## config.mk

```make
export PLATFORM = asap7
export DESIGN_NAME = fetch_ctrl
export DESIGN_NICKNAME = d
export VERILOG_FILES = /design/src/rtl/fetch_pkg.sv /design/src/rtl/fetch_ctrl_pc_reg.sv /design/src/rtl/fetch_ctrl.sv
export SDC_FILE = /design/constraint.sdc
export NUM_CORES = 1
export LEC_CHECK = 0
export BUFFER_PORTS_ARGS = -buffer_cell BUFx4_ASAP7_75t_R
export CORE_UTILIZATION = 45
export CORNER = WC
export CTS_CLUSTER_DIAMETER = 20
export DETAILED_ROUTE_END_ITERATION = 12
export PLACE_DENSITY = 0.67
export SETUP_SLACK_MARGIN = 40.0
export SYNTH_ARGS = -nofsm -noshare
export SYNTH_HDL_FRONTEND = slang
export SYNTH_SLANG_ARGS = --single-unit
```

## constraint.sdc

```tcl
# times in ps, capacitances in fF
create_clock -name clk -period 505 [get_ports clk]
set_input_delay 126.25 -clock clk [delete_from_list [all_inputs] [get_ports clk]]
set_output_delay 126.25 -clock clk [all_outputs]
set_load 5 [all_outputs]
```

## src/rtl/fetch_pkg.sv

```systemverilog
// Shared definitions for the instruction fetch controller: state encoding and
// the opcode patterns that steer the fetch sequence.
package fetch_pkg;

  typedef enum logic [1:0] {
    ST_FETCH  = 2'd0,
    ST_IMM    = 2'd1,
    ST_HALTED = 2'd2
  } fetch_state_e;

  localparam logic [1:0] IMM_PREFIX = 2'b01;
  localparam logic [5:0] HLT_OPCODE = 6'b111111;

  function automatic logic is_imm_prefix(input logic [15:0] word);
    return word[15:14] == IMM_PREFIX;
  endfunction

  function automatic logic is_hlt(input logic [15:0] word);
    return word[15:10] == HLT_OPCODE;
  endfunction

endpackage

```

## src/rtl/fetch_ctrl_pc_reg.sv

```systemverilog
// Program-counter register with synchronous reset value and load enable.
module pc_reg #(
  parameter int              PC_W     = 32,
  parameter logic [PC_W-1:0] RESET_PC = '0
) (
  input  logic            clk,
  input  logic            rst,
  input  logic            load_en,
  input  logic [PC_W-1:0] pc_d,
  output logic [PC_W-1:0] pc_q
);

  always_ff @(posedge clk) begin
    if (rst) begin
      pc_q <= RESET_PC;
    end else if (load_en) begin
      pc_q <= pc_d;
    end
  end

endmodule

```

## src/rtl/fetch_ctrl.sv

```systemverilog
// Instruction fetch controller: walks imem, pairs prefixed instructions with
// their immediate word, and feeds the IF/ID register.
//
//   state     | meaning
//   ST_FETCH  | fetching an instruction word at pc
//   ST_IMM    | prefix word saved, fetching its immediate at pc
//   ST_HALTED | HLT issued; pc frozen until a branch or reset
module fetch_ctrl
  import fetch_pkg::*;
#(
  parameter int              PC_W     = 32,
  parameter logic [PC_W-1:0] RESET_PC = '0
) (
  input  logic            clk,
  input  logic            rst,
  input  logic            stall,
  input  logic            branch_taken,
  input  logic [PC_W-1:0] branch_target,
  input  logic [15:0]     imem_word,
  output logic [PC_W-1:0] pc,
  output logic [15:0]     ifid_instr,
  output logic [15:0]     ifid_imm,
  output logic            ifid_valid,
  output logic            ifid_has_imm,
  output logic            halted
);

  fetch_state_e    state_q, state_d;
  logic [15:0]     saved_q, saved_d;
  logic [15:0]     instr_q, instr_d;
  logic [15:0]     imm_q, imm_d;
  logic            valid_q, valid_d;
  logic            has_imm_q, has_imm_d;
  logic            halted_q, halted_d;
  logic            pc_load;
  logic [PC_W-1:0] pc_d;

  pc_reg #(
    .PC_W    (PC_W),
    .RESET_PC(RESET_PC)
  ) u_pc_reg (
    .clk    (clk),
    .rst    (rst),
    .load_en(pc_load),
    .pc_d   (pc_d),
    .pc_q   (pc)
  );

  always_comb begin
    state_d   = state_q;
    saved_d   = saved_q;
    instr_d   = instr_q;
    imm_d     = imm_q;
    valid_d   = valid_q;
    has_imm_d = has_imm_q;
    pc_load   = 1'b0;
    pc_d      = pc + PC_W'(1);

    if (branch_taken) begin
      pc_load   = 1'b1;
      pc_d      = branch_target;
      state_d   = ST_FETCH;
      saved_d   = '0;
      valid_d   = 1'b0;
      has_imm_d = 1'b0;
    end else if (!stall) begin
      unique case (state_q)
        ST_FETCH: begin
          if (is_imm_prefix(imem_word)) begin
            // Prefix alone is not issuable; emit a bubble until the immediate arrives.
            saved_d   = imem_word;
            pc_load   = 1'b1;
            valid_d   = 1'b0;
            has_imm_d = 1'b0;
            state_d   = ST_IMM;
          end else if (is_hlt(imem_word)) begin
            instr_d   = imem_word;
            valid_d   = 1'b1;
            has_imm_d = 1'b0;
            state_d   = ST_HALTED;
          end else begin
            instr_d   = imem_word;
            valid_d   = 1'b1;
            has_imm_d = 1'b0;
            pc_load   = 1'b1;
          end
        end
        ST_IMM: begin
          instr_d   = saved_q;
          imm_d     = imem_word;
          valid_d   = 1'b1;
          has_imm_d = 1'b1;
          pc_load   = 1'b1;
          saved_d   = '0;
          state_d   = ST_FETCH;
        end
        ST_HALTED: begin
          valid_d = 1'b0;
        end
        default: begin
          state_d = ST_FETCH;
          valid_d = 1'b0;
        end
      endcase
    end

    halted_d = (state_d == ST_HALTED);
  end

  always_ff @(posedge clk) begin
    if (rst) begin
      state_q   <= ST_FETCH;
      saved_q   <= '0;
      instr_q   <= '0;
      imm_q     <= '0;
      valid_q   <= 1'b0;
      has_imm_q <= 1'b0;
      halted_q  <= 1'b0;
    end else begin
      state_q   <= state_d;
      saved_q   <= saved_d;
      instr_q   <= instr_d;
      imm_q     <= imm_d;
      valid_q   <= valid_d;
      has_imm_q <= has_imm_d;
      halted_q  <= halted_d;
    end
  end

  assign ifid_instr   = instr_q;
  assign ifid_imm     = imm_q;
  assign ifid_valid   = valid_q;
  assign ifid_has_imm = has_imm_q;
  assign halted       = halted_q;

endmodule

```

==> results by group, run 1 <==
Synth
  – Unique masters post-synth: 34
  – Adder-Cell Fraction of Synth Area: 0%
  – Syn Std Cell Area: ~70 sq um
  – Syn Area/Cell: 0.120 sq um
  – Synth Flop Type: DFFHQNx1
  – Asr flop ratio synth: 0%
  – Post-synthesis simple-gate area fraction: a little under a quarter
  – Cells after synthesis: ~580
  – Post-synthesis xor/xnor area fraction: under 10%
  – Complex-gate fraction of the synthesized area: 23.9%
  – Synth Net Count: 629
  – Largest family of logic cells by synthesized area: compound AO/OA/AOI/OAI gates
  – Synth Register Bits: 85
  – Synthesis warning total: 1
  – Register area share after synthesis: 35.7%

Floorplan
  – Site Rows: 45
  – Initial core utilization: 46.2%
  – Die footprint: between 200 and 250 sq um
  – I/O pin count: 119
  – Core area: about 150 sq um
  – Die Ht: 14.4 um
  – Die W: 14.4 um

Global route
  – Number of global-route vias before repair: roughly 5,100
  – M3 Usage GRT: between 10% and 20%
  – Largest net degree at the start of global routing: 37
  – First-pass GRT wire length: approximately 2500 um
  – Overflow after GRT: 0
  – Grt M4 use: about 3.8%
  – Busiest grt layer: M2
  – M2 usage: 21.1%
  – GRT Overall Usage: roughly a tenth

STA
  – Max Slew Vio Count: 0
  – Final setup fails: 0
  – Fin crit period: between 400 and 500 ps
  – Final worst slack: between 50 and 60 ps
  – Worst Tran Pin Value: ~150 ps
  – Post-route clock period utilization: between 90% and 100%
  – RSZ-0062 raised after global routing: false
  – Rel. slew slack: 53.2%
  – Setup Skew: between 7 and 8 ps
  – F_max: 2200 MHz
  – Hold Fails Final Rpt: 0
  – Setup_tns: 0 ps

Power and ir drop
  – P_leak: ~1100 nW
  – Sequential Power Share: ~48%
  – Switching power: approximately 0.00010 W
  – Pint: roughly 0.00025 W
  – Pwr/cell area: roughly 4200 nW/um^2
  – Logic pwr share: about a fifth
  – Clock share of power: between 30% and 40%
  – Worst IR Drop VDD: ~0.0017 V
  – Sw Ratio: 29.7%

Route
  – DRT iter0 DRCs: 144
  – Wire per inst: ~2.1 um
  – TritonRoute pass-1 iters: 3
  – Via count of the routed design: around 5,400
  – Post-route ant nets: 0
  – DR vias/cell: between 7 and 8
  – DR DRC count: 0
  – Total Wirelength: ~1600 um

Setup path
  – Data required, critical path: approximately 600 ps
  – Worst Setup End Kind: register
  – Crit path DAT: ~550 ps
  – Worst Setup Start Kind: register
  – Crit Path Class: reg -> reg
  – Critical Path Fanout Max: 11

Finish
  – Ratio of cells with drive above 1 in the final layout: a little over two fifths
  – Diode count: 0
  – Fillcell total: between 800 and 900
  – Nets: around 700
  – Area Overhead vs Synth: 19.7%

Clocking
  – CTS tree: done
  – Clock Tree Buf Depth: 2
  – TritonCTS Buffers: 9
  – Sink Count: 85
  – Number of H-tree levels: 3
  – Clock Root Buffer: BUFx4
  – Clk pin slew, worst setup/hold paths: roughly 41 ps
  – Worst skew pair latency: 97 ps

Placement
  – Dpl ws: roughly 8.4 ps
  – Routability Congestion: around 0.56
  – Number of port buffers: around 120
  – DP HPWL: about 1200 um

Worst hold path
  – Tightest Hold Check Type: in -> reg

Status
  – Status: complete, no violations

Job
  – Max cap viols: 0
==> synthesized netlist by cell type, drive strengths merged (10+ instances only) <==
library cell  instances  area share, %
OA211                56            9.4
OR4                  17            2.6
AND2                 14            1.8
NOR2                 12            1.5
AOI211               17            4.3
BUF                  79            8.8
OR5                  11            2.0
DFFHQN               85             36
AO32                 10            1.7
OA21                 14            2.1
OR2                  13            1.6
OR3                  33            4.2
INV                  93            5.9
NAND2                57            7.2
AO21                 15            1.9
==> final cells by class <==
type | count | area [sq um] | area share, %
Timing Repair Buffer | 151 | 14.7 | 17.6
Tap cell | 90 | 2.62 | 3.16
Sequential cell | 85 | 24.8 | 29.8
Clock inverter | 5 | 1.02 | 1.23
Clock buffer | 11 | 1.43 | 1.72
Multi-Input combinational cell | 320 | 34.5 | 41.5
Inverter | 93 | 4.08 | 4.92
==> worst max-delay path, stage by stage (launching register included) <==
cell	delay (ps)
DFFHQNx1	88
OR5x2	105
OR3x2	85
OR5x2	88
XNOR2x1	35
OA211x2	49
==> final timing paths <==
| path | startpoint | slack [ps] | to | depth (start not counted) |
|---|---|---|---|---|
| hold reg to reg | ifid_instr[9] | 85 | ifid_instr[9] | 1 |
| setup / recovery | u_pc_reg.pc_q[3] | 50 | u_pc_reg.pc_q[24] | 5 |
| setup reg to reg | u_pc_reg.pc_q[3] | 50 | u_pc_reg.pc_q[24] | 5 |
| hold / removal | rst | 71 | u_pc_reg.pc_q[2] | 2 |
==> repair_timing <==
item                                    in CTS  in global routing
gates resized for setup                      1                  1
pin swaps                                    0                  2
endpoints found under the setup margin       2                  3
setup buffers                                0                  1
gates cloned                                 0                  0
hold buffers                                 0                  0
==> per-layer routing <==
layer	wire (um)	vias up
M1	-	2095
M2	624	2827
M3	750	372
M4	170	68
M5	56	0
M6	0	0
M7	0	-
==> state kept, by name, summed over array words and instances (netlist names) <==
name           count
u_pc_reg.pc_q     32
ifid_imm          16
ifid_instr        16
saved_q           16
state_q            2
halted             1
ifid_has_imm       1
ifid_valid         1
==> stage by stage <==
stage | hold slack, ps | total power (W) | std cells | area [sq um] | utilization [%]
final | 71.5 | 0.000352 | 755 | 83.0 | 55.3
after global routing | 66.0 | 0.000362 | 755 | 83.0 | 55.3
after CTS | 68.8 | 0.000353 | 754 | 82.9 | 55.2
after detailed placement | 84.8 | 0.000247 | 738 | 80.5 | 53.6
after global placement | 85.6 | 0.000247 | 738 | 80.5 | 53.6
after floorplan | 82.5 | 0.000224 | 577 | 69.4 | -
==> power groups by stage <==
| stage | Combinational (W) | Clock (W) | Sequential [W] |
|---|---|---|---|
| finish | 0.0000713 | 0.000111 | 0.000170 |
| global route | 0.0000745 | 0.000117 | 0.000170 |
| CTS | 0.0000716 | 0.000112 | 0.000170 |
| detailed placement | 0.0000714 | 0 | 0.000176 |
| global placement | 0.0000711 | 0 | 0.000176 |
| floorplan | 0.0000477 | 0 | 0.000176 |
==> cells by family (layout without fill, tap and decap cells) <==
logic type,Yosys count,count (layout)
DFF,85,85
buffers and inverters,172,260
xor gates and xnor gates,9,9
AOI/OAI and AO/OA,136,136
and+or+nand+nor,175,175
==> placed cells by master, fill, tap and decap left out, types with 2 or more instances in the layout <==
cell type,count
OA211x2,56
OAI21x1,8
XNOR2x1,3
XNOR2x2,6
BUFx2,28
OR5x2,5
BUFx4,127
OR4x2,4
BUFx3,3
AND2x2,14
AO221x1,3
CKINVDCx6p67,2
AND5x1,3
OR5x1,6
AO21x1,15
BUFx5,2
NOR2x1,12
AND3x1,9
AND4x1,3
INVx1,92
AOI21x1,4
OR3x1,32
NAND2x1,57
NOR3x1,2
DFFHQNx1,85
AOI211x1,17
OR2x2,13
AO32x1,10
OA21x2,14
OR4x1,13
AO22x1,5
INVx5,2
Power figures use the tool's default switching activity.
==> inputs of run 2 (changes only) <==
- CORE_UTILIZATION: 45 -> 46
- PLACE_DENSITY: 0.67 -> 0.68
==> run 2 against run 1 <==
Compared with the run above: core utilization grew 0.25 points; final cell count shrank 0.13%; first-iteration DRC count fell by 24%; design area shrank 0.86%; wire length fell by 1.6%; highest routed layer unchanged; fmax shrank 0.34%; largest power group unchanged; critical path type unchanged; clock power down 10%; via count is 0.22% higher.
==> results by group, run 2 (same netlist as run 1, synthesis figures left out) <==
Clocking
  – Number of H-tree levels: 3 (unchanged)
  – TritonCTS Buffers: 9 (unchanged)
  – Worst skew pair latency: 94 ps (-3 ps)
  – Clock Root Buffer: BUFx4
  – Sink Count: 85 (unchanged)
  – Clock Tree Buf Depth: 2 (unchanged)
  – CTS Hold Bufs: 0 (unchanged)
  – CTS tree: done
  – Clk pin slew, worst setup/hold paths: 39 ps (about the same)

STA
  – Setup Skew: 5.83 ps (-1.86 ps)
  – Hold Fails Final Rpt: 0 (unchanged)
  – Setup_tns: 0 ps (unchanged)
  – Final setup fails: 0 (unchanged)
  – Final worst slack: 48.6 ps (-1.55 ps)
  – Max Slew Vio Count: 0 (unchanged)
  – RSZ-0062 raised after global routing: true
  – Hold_ws: 72.9 ps (+1.40 ps)
  – Fin crit period: 456 ps (+1.55 ps)
  – F_max: 2190 MHz (-0.34%)
  – Post-route clock period utilization: 90.4% (+0.31 points)
  – Rel. slew slack: 50.6% (-2.7 points)
  – Worst Tran Pin Value: 158 ps (+8.57 ps)

Placement
  – Routability Congestion: 0.552 (-0.79%)
  – Number of port buffers: 118 (unchanged)
  – Placed Area: 80.3 sq um (-0.25%)
  – Dpl ws: 3.49 ps (-4.96 ps)
  – DP HPWL: 1190 um (-1.3%)

Global route
  – Number of global-route vias before repair: 5,057 (-1.1%)
  – GRT Overall Usage: 9.25% (-0.18 points)
  – First-pass GRT wire length: 2450 um (-3.4%)
  – Largest net degree at the start of global routing: 33 (-11%)
  – Overflow after GRT: 0 (unchanged)

Job
  – Max cap viols: 0 (unchanged)

Power and ir drop
  – Sequential Power Share: 49.9% (+1.7 points)
  – P_leak: 1100 nW (-0.59%)
  – Switching power: 0.0000953 W (-8.8%)
  – Clock share of power: 29.2% (-2.4 points)
  – Pwr/cell area: 4140 nW/um^2 (-2.4%)
  – Pint: 0.000244 W (-0.83%)
  – Logic pwr share: 20.9% (+0.6 points)
  – Worst IR Drop VDD: 0.00119 V (-31%)
  – Sw Ratio: 28.0% (-1.7 points)

Setup path
  – Crit path DAT: 527 ps (-20 ps)
  – CP peak stage delay: 106 ps (about the same)
  – Worst r2r src: u_pc_reg.pc_q[4]
  – Data required, critical path: 576 ps (-22 ps)
  – Crit path from: u_pc_reg.pc_q[4]
  – Worst Setup End Kind: register
  – Crit Path Class: reg -> reg
  – Worst Setup Start Kind: register
  – Max stage delay cell, worst path: OR5x2
  – CP cell instances: OR5x2 -> OR3x2 -> BUFx2 -> OR3x1 -> AO221x1 -> AOI21x1
  – Critical Path Fanout Max: 10 (-1)

Route
  – Via count of the routed design: 5,374 (+0.22%)
  – DRT iter0 DRCs: 110 (-24%)
  – Wire per inst: 2.09 um (-1.5%)
  – DR DRC count: 0 (unchanged)
  – TritonRoute pass-1 iters: 4 (+1)
  – Total Wirelength: 1580 um (-1.6%)
  – Post-route ant nets: 0 (unchanged)
  – DR vias/cell: 7.13 (+0.36%)

Finish
  – Commonest non-fill, non-tap cell in the layout: BUFx4
  – Diode count: 0 (unchanged)
  – Sequential cell area: 24.8 sq um (about the same)
  – Max reg flops: 32 (unchanged)
  – Ratio of cells with drive above 1 in the final layout: 42.6% (+0.064 points)
  – Area Overhead vs Synth: 18.6%
  – Layout Utilization: 55.5% (+0.25 points)
  – Final Cell Area: 82.3 sq um (-0.86%)
  – Multi-input logic area: 34.5 sq um (unchanged)
  – Largest reg by FF count: u_pc_reg.pc_q
  – Most frequent cells in the layout: BUFx4 (127), INVx1 (92), DFFHQNx1 (84), NAND2x1 (57), OA211x2 (56)
  – Nets: 711 (-0.14%)
  – Fillcell total: 807 (+0.50%)

Status
  – Status: complete, no violations

Worst hold path
  – Tightest Hold Check Type: in -> reg
  – Hold path start: branch_target[2]

Floorplan
  – Core area: 148 sq um (-1.3%)
  – Die footprint: 204 sq um (-1.9%)
  – Initial core utilization: 46.8% (+0.61 points)
  – Site Rows: 45 (unchanged)
  – Die Ht: 14.3 um (-0.94%)
  – I/O pin count: 119 (unchanged)
  – Die W: 14.3 um (-0.94%)
## run 2: changes by cell type in the layout (fill, tap and decap cells not counted), sizes merged
cell,delta
INV,-1
BUF,+2
CKINVDC,-2
## run 2: path summary, 6_finish.rpt
| check | cells after the start | slack (ps) | to |
|---|---|---|---|
| min | 3 | 73 | u_pc_reg.pc_q[2] |
| min reg2reg | 1 | 86 | ifid_instr[15] |
| max | 6 | 49 | u_pc_reg.pc_q[12] |
| max reg2reg | 6 | 49 | u_pc_reg.pc_q[12] |
## run 2: worst max-delay path, delay by kind of cell, from the launching register on
family,cells,cell delay (ps)
compound gates,2,65
flops,1,86
buf+inv,1,46
simple gates,3,234
## run 2: stage by stage
| stage | total power [W] | cells |
|---|---|---|
| detailed placement | 0.000247 | 735 |
| global placement | 0.000247 | 735 |
| global route | 0.000350 | 754 |
| CTS | 0.000342 | 751 |
| floorplan | 0.000224 | 577 |
| finish | 0.000341 | 754 |
## run 2: cell type report
class                      instances  share of cell area (%)
sequential                        85                    30.1
inverter                          93                    4.96
timing repair buffer             150                    17.7
clock buffer                      14                    1.98
multi-input combinational        320                    41.8
tap                               90                    3.19
clock inverter                     2                   0.177
## run 2: power by group through the flow
| stage | combinational (W) | sequential, W | clock [W] |
|---|---|---|---|
| finish | 0.0000711 | 0.000170 | 0.0000996 |
| global route | 0.0000742 | 0.000170 | 0.000105 |
| CTS | 0.0000714 | 0.000170 | 0.000101 |
| detailed placement | 0.0000712 | 0.000176 | 0 |
| global placement | 0.0000708 | 0.000176 | 0 |
| floorplan | 0.0000477 | 0.000176 | 0 |
## run 2: layer usage
metal / part of all wire [%] / global-route usage (%) / wire, um / vias to the layer above
M2: 38 / 20.5 / 594 / 2823
M3: 48 / 18.3 / 755 / 383
M7: 0 / 0 / 0 / -
M5: 3.9 / 3.37 / 62 / 0
M4: 10 / 2.89 / 163 / 74
M6: 0 / 0 / 0 / 0
M1: - / - / - / 2094
## run 2: what timing repair did
action                                  4_1_cts  5_1_grt
resized for setup                             2        1
setup buffers                                 0        3
gates cloned                                  0        0
pin swaps                                     0        2
endpoints found under the setup margin        8        8
==> inputs of run 3 (changes only) <==
- PLACE_DENSITY: 0.68 -> 0.71
==> run 3 against run 2 <==
Compared with the run above: fmax is 0.29% lower; die area stayed put; power is 0.28% higher; highest routed layer unchanged; design area is 0.67% higher; via count is 0.73% lower; wire length is 0.89% higher; final cell count is 0.40% lower.
==> results by group, run 3 (same netlist as run 1, synthesis figures left out) <==
Finish
  – Multi-input logic area: 34.5 sq um (unchanged)
  – Largest reg by FF count: u_pc_reg.pc_q
  – Max reg flops: 32 (unchanged)
  – Fin cells: 751 (-0.40%)
  – Commonest non-fill, non-tap cell in the layout: BUFx4
  – Most frequent cells in the layout: BUFx4 (127), INVx1 (92), DFFHQNx1 (85), NAND2x1 (57), OA211x2 (56)
  – Final Cell Area: 82.9 sq um (+0.67%)
  – Sequential cell area: 24.8 sq um (about the same)
  – Fillcell total: 804 (-0.37%)
  – Ratio of cells with drive above 1 in the final layout: 42.2% (-0.41 points)
  – Area Overhead vs Synth: 19.4%
  – Nets: 708 (-0.42%)
  – Diode count: 0 (unchanged)

Clocking
  – CTS Hold Bufs: 0 (unchanged)
  – Number of H-tree levels: 3 (unchanged)
  – Worst skew pair latency: 98 ps (+4 ps)
  – CTS tree: done
  – Sink Count: 85 (unchanged)
  – TritonCTS Buffers: 9 (unchanged)
  – Clock Tree Buf Depth: 2 (unchanged)
  – Clk pin slew, worst setup/hold paths: 43 ps (+4 ps)
  – Clock Root Buffer: BUFx4

STA
  – Setup Skew: 7.17 ps (+1.35 ps)
  – Post-route clock period utilization: 90.6% (+0.26 points)
  – RSZ-0062 raised after global routing: false
  – Hold_ws: 68.5 ps (-4.44 ps)
  – Hold Fails Final Rpt: 0 (unchanged)
  – F_max: 2180 MHz (-0.29%)
  – Fin crit period: 458 ps (+1.31 ps)
  – Worst Tran Pin Value: 165 ps (+7.22 ps)
  – Max Slew Vio Count: 0 (unchanged)
  – Rel. slew slack: 48.3% (-2.3 points)
  – Final setup fails: 0 (unchanged)
  – Setup_tns: 0 ps (unchanged)

Floorplan
  – Die Ht: 14.3 um (unchanged)
  – Core area: 148 sq um (unchanged)
  – I/O pin count: 119 (unchanged)
  – Die footprint: 204 sq um (unchanged)
  – Initial core utilization: 46.8% (unchanged)
  – Site Rows: 45 (unchanged)
  – Die W: 14.3 um (unchanged)

Worst hold path
  – Hold endpoint: u_pc_reg.pc_q[2]
  – Worst Hold Depth: 3 (unchanged)
  – Hold path start: branch_target[2]
  – Tightest Hold Check Type: in -> reg

Setup path
  – R2r endpoint: u_pc_reg.pc_q[24]
  – Worst Setup End Kind: register
  – Worst Setup Start Kind: register
  – Crit path DAT: 554 ps (+26 ps)
  – Worst R2R Path Depth: 5 (-1)
  – Data required, critical path: 601 ps (+25 ps)
  – R2R Setup Slk: 47 ps (about the same)
  – Crit Path Class: reg -> reg
  – Critical Path Fanout Max: 12 (+2)
  – Worst r2r src: u_pc_reg.pc_q[4]

Route
  – M4 wire len: 165 um (+1.2%)
  – Via count of the routed design: 5,335 (-0.73%)
  – M3 Wirelength: 793 um (+5.0%)
  – DRT iter0 DRCs: 111 (+0.91%)
  – DR DRC count: 0 (unchanged)
  – DR vias/cell: 7.10 (-0.33%)
  – Wire per inst: 2.12 um (+1.3%)
  – Total Wirelength: 1590 um (+0.89%)
  – WL M2: 574 um (-3.4%)
  – Post-route ant nets: 0 (unchanged)
  – TritonRoute pass-1 iters: 4 (unchanged)

Placement
  – DP HPWL: 1190 um (-0.20%)
  – Dpl cells: 732 (-0.41%)
  – Placed Area: 80.1 sq um (-0.25%)
  – Number of port buffers: 118 (unchanged)
  – Routability Congestion: 0.590 (+6.9%)

Power and ir drop
  – Worst IR Drop VDD: 0.00157 V (+32%)
  – P_leak: 1100 nW (-0.44%)
  – Total power: 0.000342 W (+0.28%)
  – Pwr/cell area: 4120 nW/um^2 (-0.39%)

Job
  – Max cap viols: 0 (unchanged)

Global route
  – Overflow after GRT: 0 (unchanged)
  – Largest net degree at the start of global routing: 40 (+21%)
  – GRT Overall Usage: 9.56% (+0.30 points)
  – Number of global-route vias before repair: 5,135 (+1.5%)
  – First-pass GRT wire length: 2540 um (+3.8%)

Status
  – Status: complete, no violations
## run 3: cell count changes in the layout (fill, tap and decap cells not counted)
cell,before,now
BUFx10,2,0
INVx6,0,2
CKINVDCx8,0,1
BUFx2,28,23
DFFHQNx1,84,85
BUFx5,1,2
BUFx3,2,3
BUFx4f,2,1
CKINVDCx6p67,0,1
INVx3,2,0
BUFx6f,2,1
CKINVDCx5p33,0,2
DFFHQNx2,1,0
## run 3: how the worst max path moves through the flow
stage,slack [ps],to,start,depth (start not counted)
after floorplan,40,u_pc_reg.pc_q[18],u_pc_reg.pc_q[3],7
after global placement,16,u_pc_reg.pc_q[13],imem_word[12],7
after detailed placement,11,u_pc_reg.pc_q[13],imem_word[11],7
after CTS,46,u_pc_reg.pc_q[24],u_pc_reg.pc_q[4],5
after global routing,41,u_pc_reg.pc_q[24],u_pc_reg.pc_q[4],5
final,47,u_pc_reg.pc_q[24],u_pc_reg.pc_q[4],5
## run 3: what timing repair did
action / in CTS / in global routing
gates resized for setup: 1 / 0
endpoints found under the setup margin: 3 / 2
setup buffers: 0 / 3
pin swaps: 0 / 2
## run 3: critical path, stage by stage, from the launching register on
cell      delay, ps
DFFHQNx1         87
OR5x2           105
OR3x2            87
OR5x2            89
XNOR2x1          35
OA211x2          48
## run 3: metrics by stage
stage | setup WS (ps) | util (%)
after global routing | 40.6 | 55.9
after global placement | 16.2 | 54.0
after CTS | 46.2 | 55.8
after floorplan | 40.1 | -
after detailed placement | 10.6 | 54.0
final | 47.3 | 55.9
## run 3: layout make-up
class	instances	share of cell area [%]
Sequential cell	85	29.9
Timing Repair Buffer	147	17.3
Multi-Input combinational cell	320	41.6
Inverter	93	4.93
Clock inverter	6	1.86
Tap cell	90	3.17
Clock buffer	10	1.25
## run 3: metal layers
layer	GRT usage, %	share of wire (%)	vias up
M1	-	-	2088
M7	0	0	-
M6	0	0	0
M2	20.2	36	2815
M3	19.6	50	365
M5	2.61	3.5	0
M4	3.94	10	67
## run 3: report_power, final
group          total [W]  internal [W]  switching [W]
combinational  0.0000706     0.0000334      0.0000364
sequential      0.000170      0.000164     0.00000563
clock           0.000101     0.0000362      0.0000650
total           0.000342      0.000233       0.000107
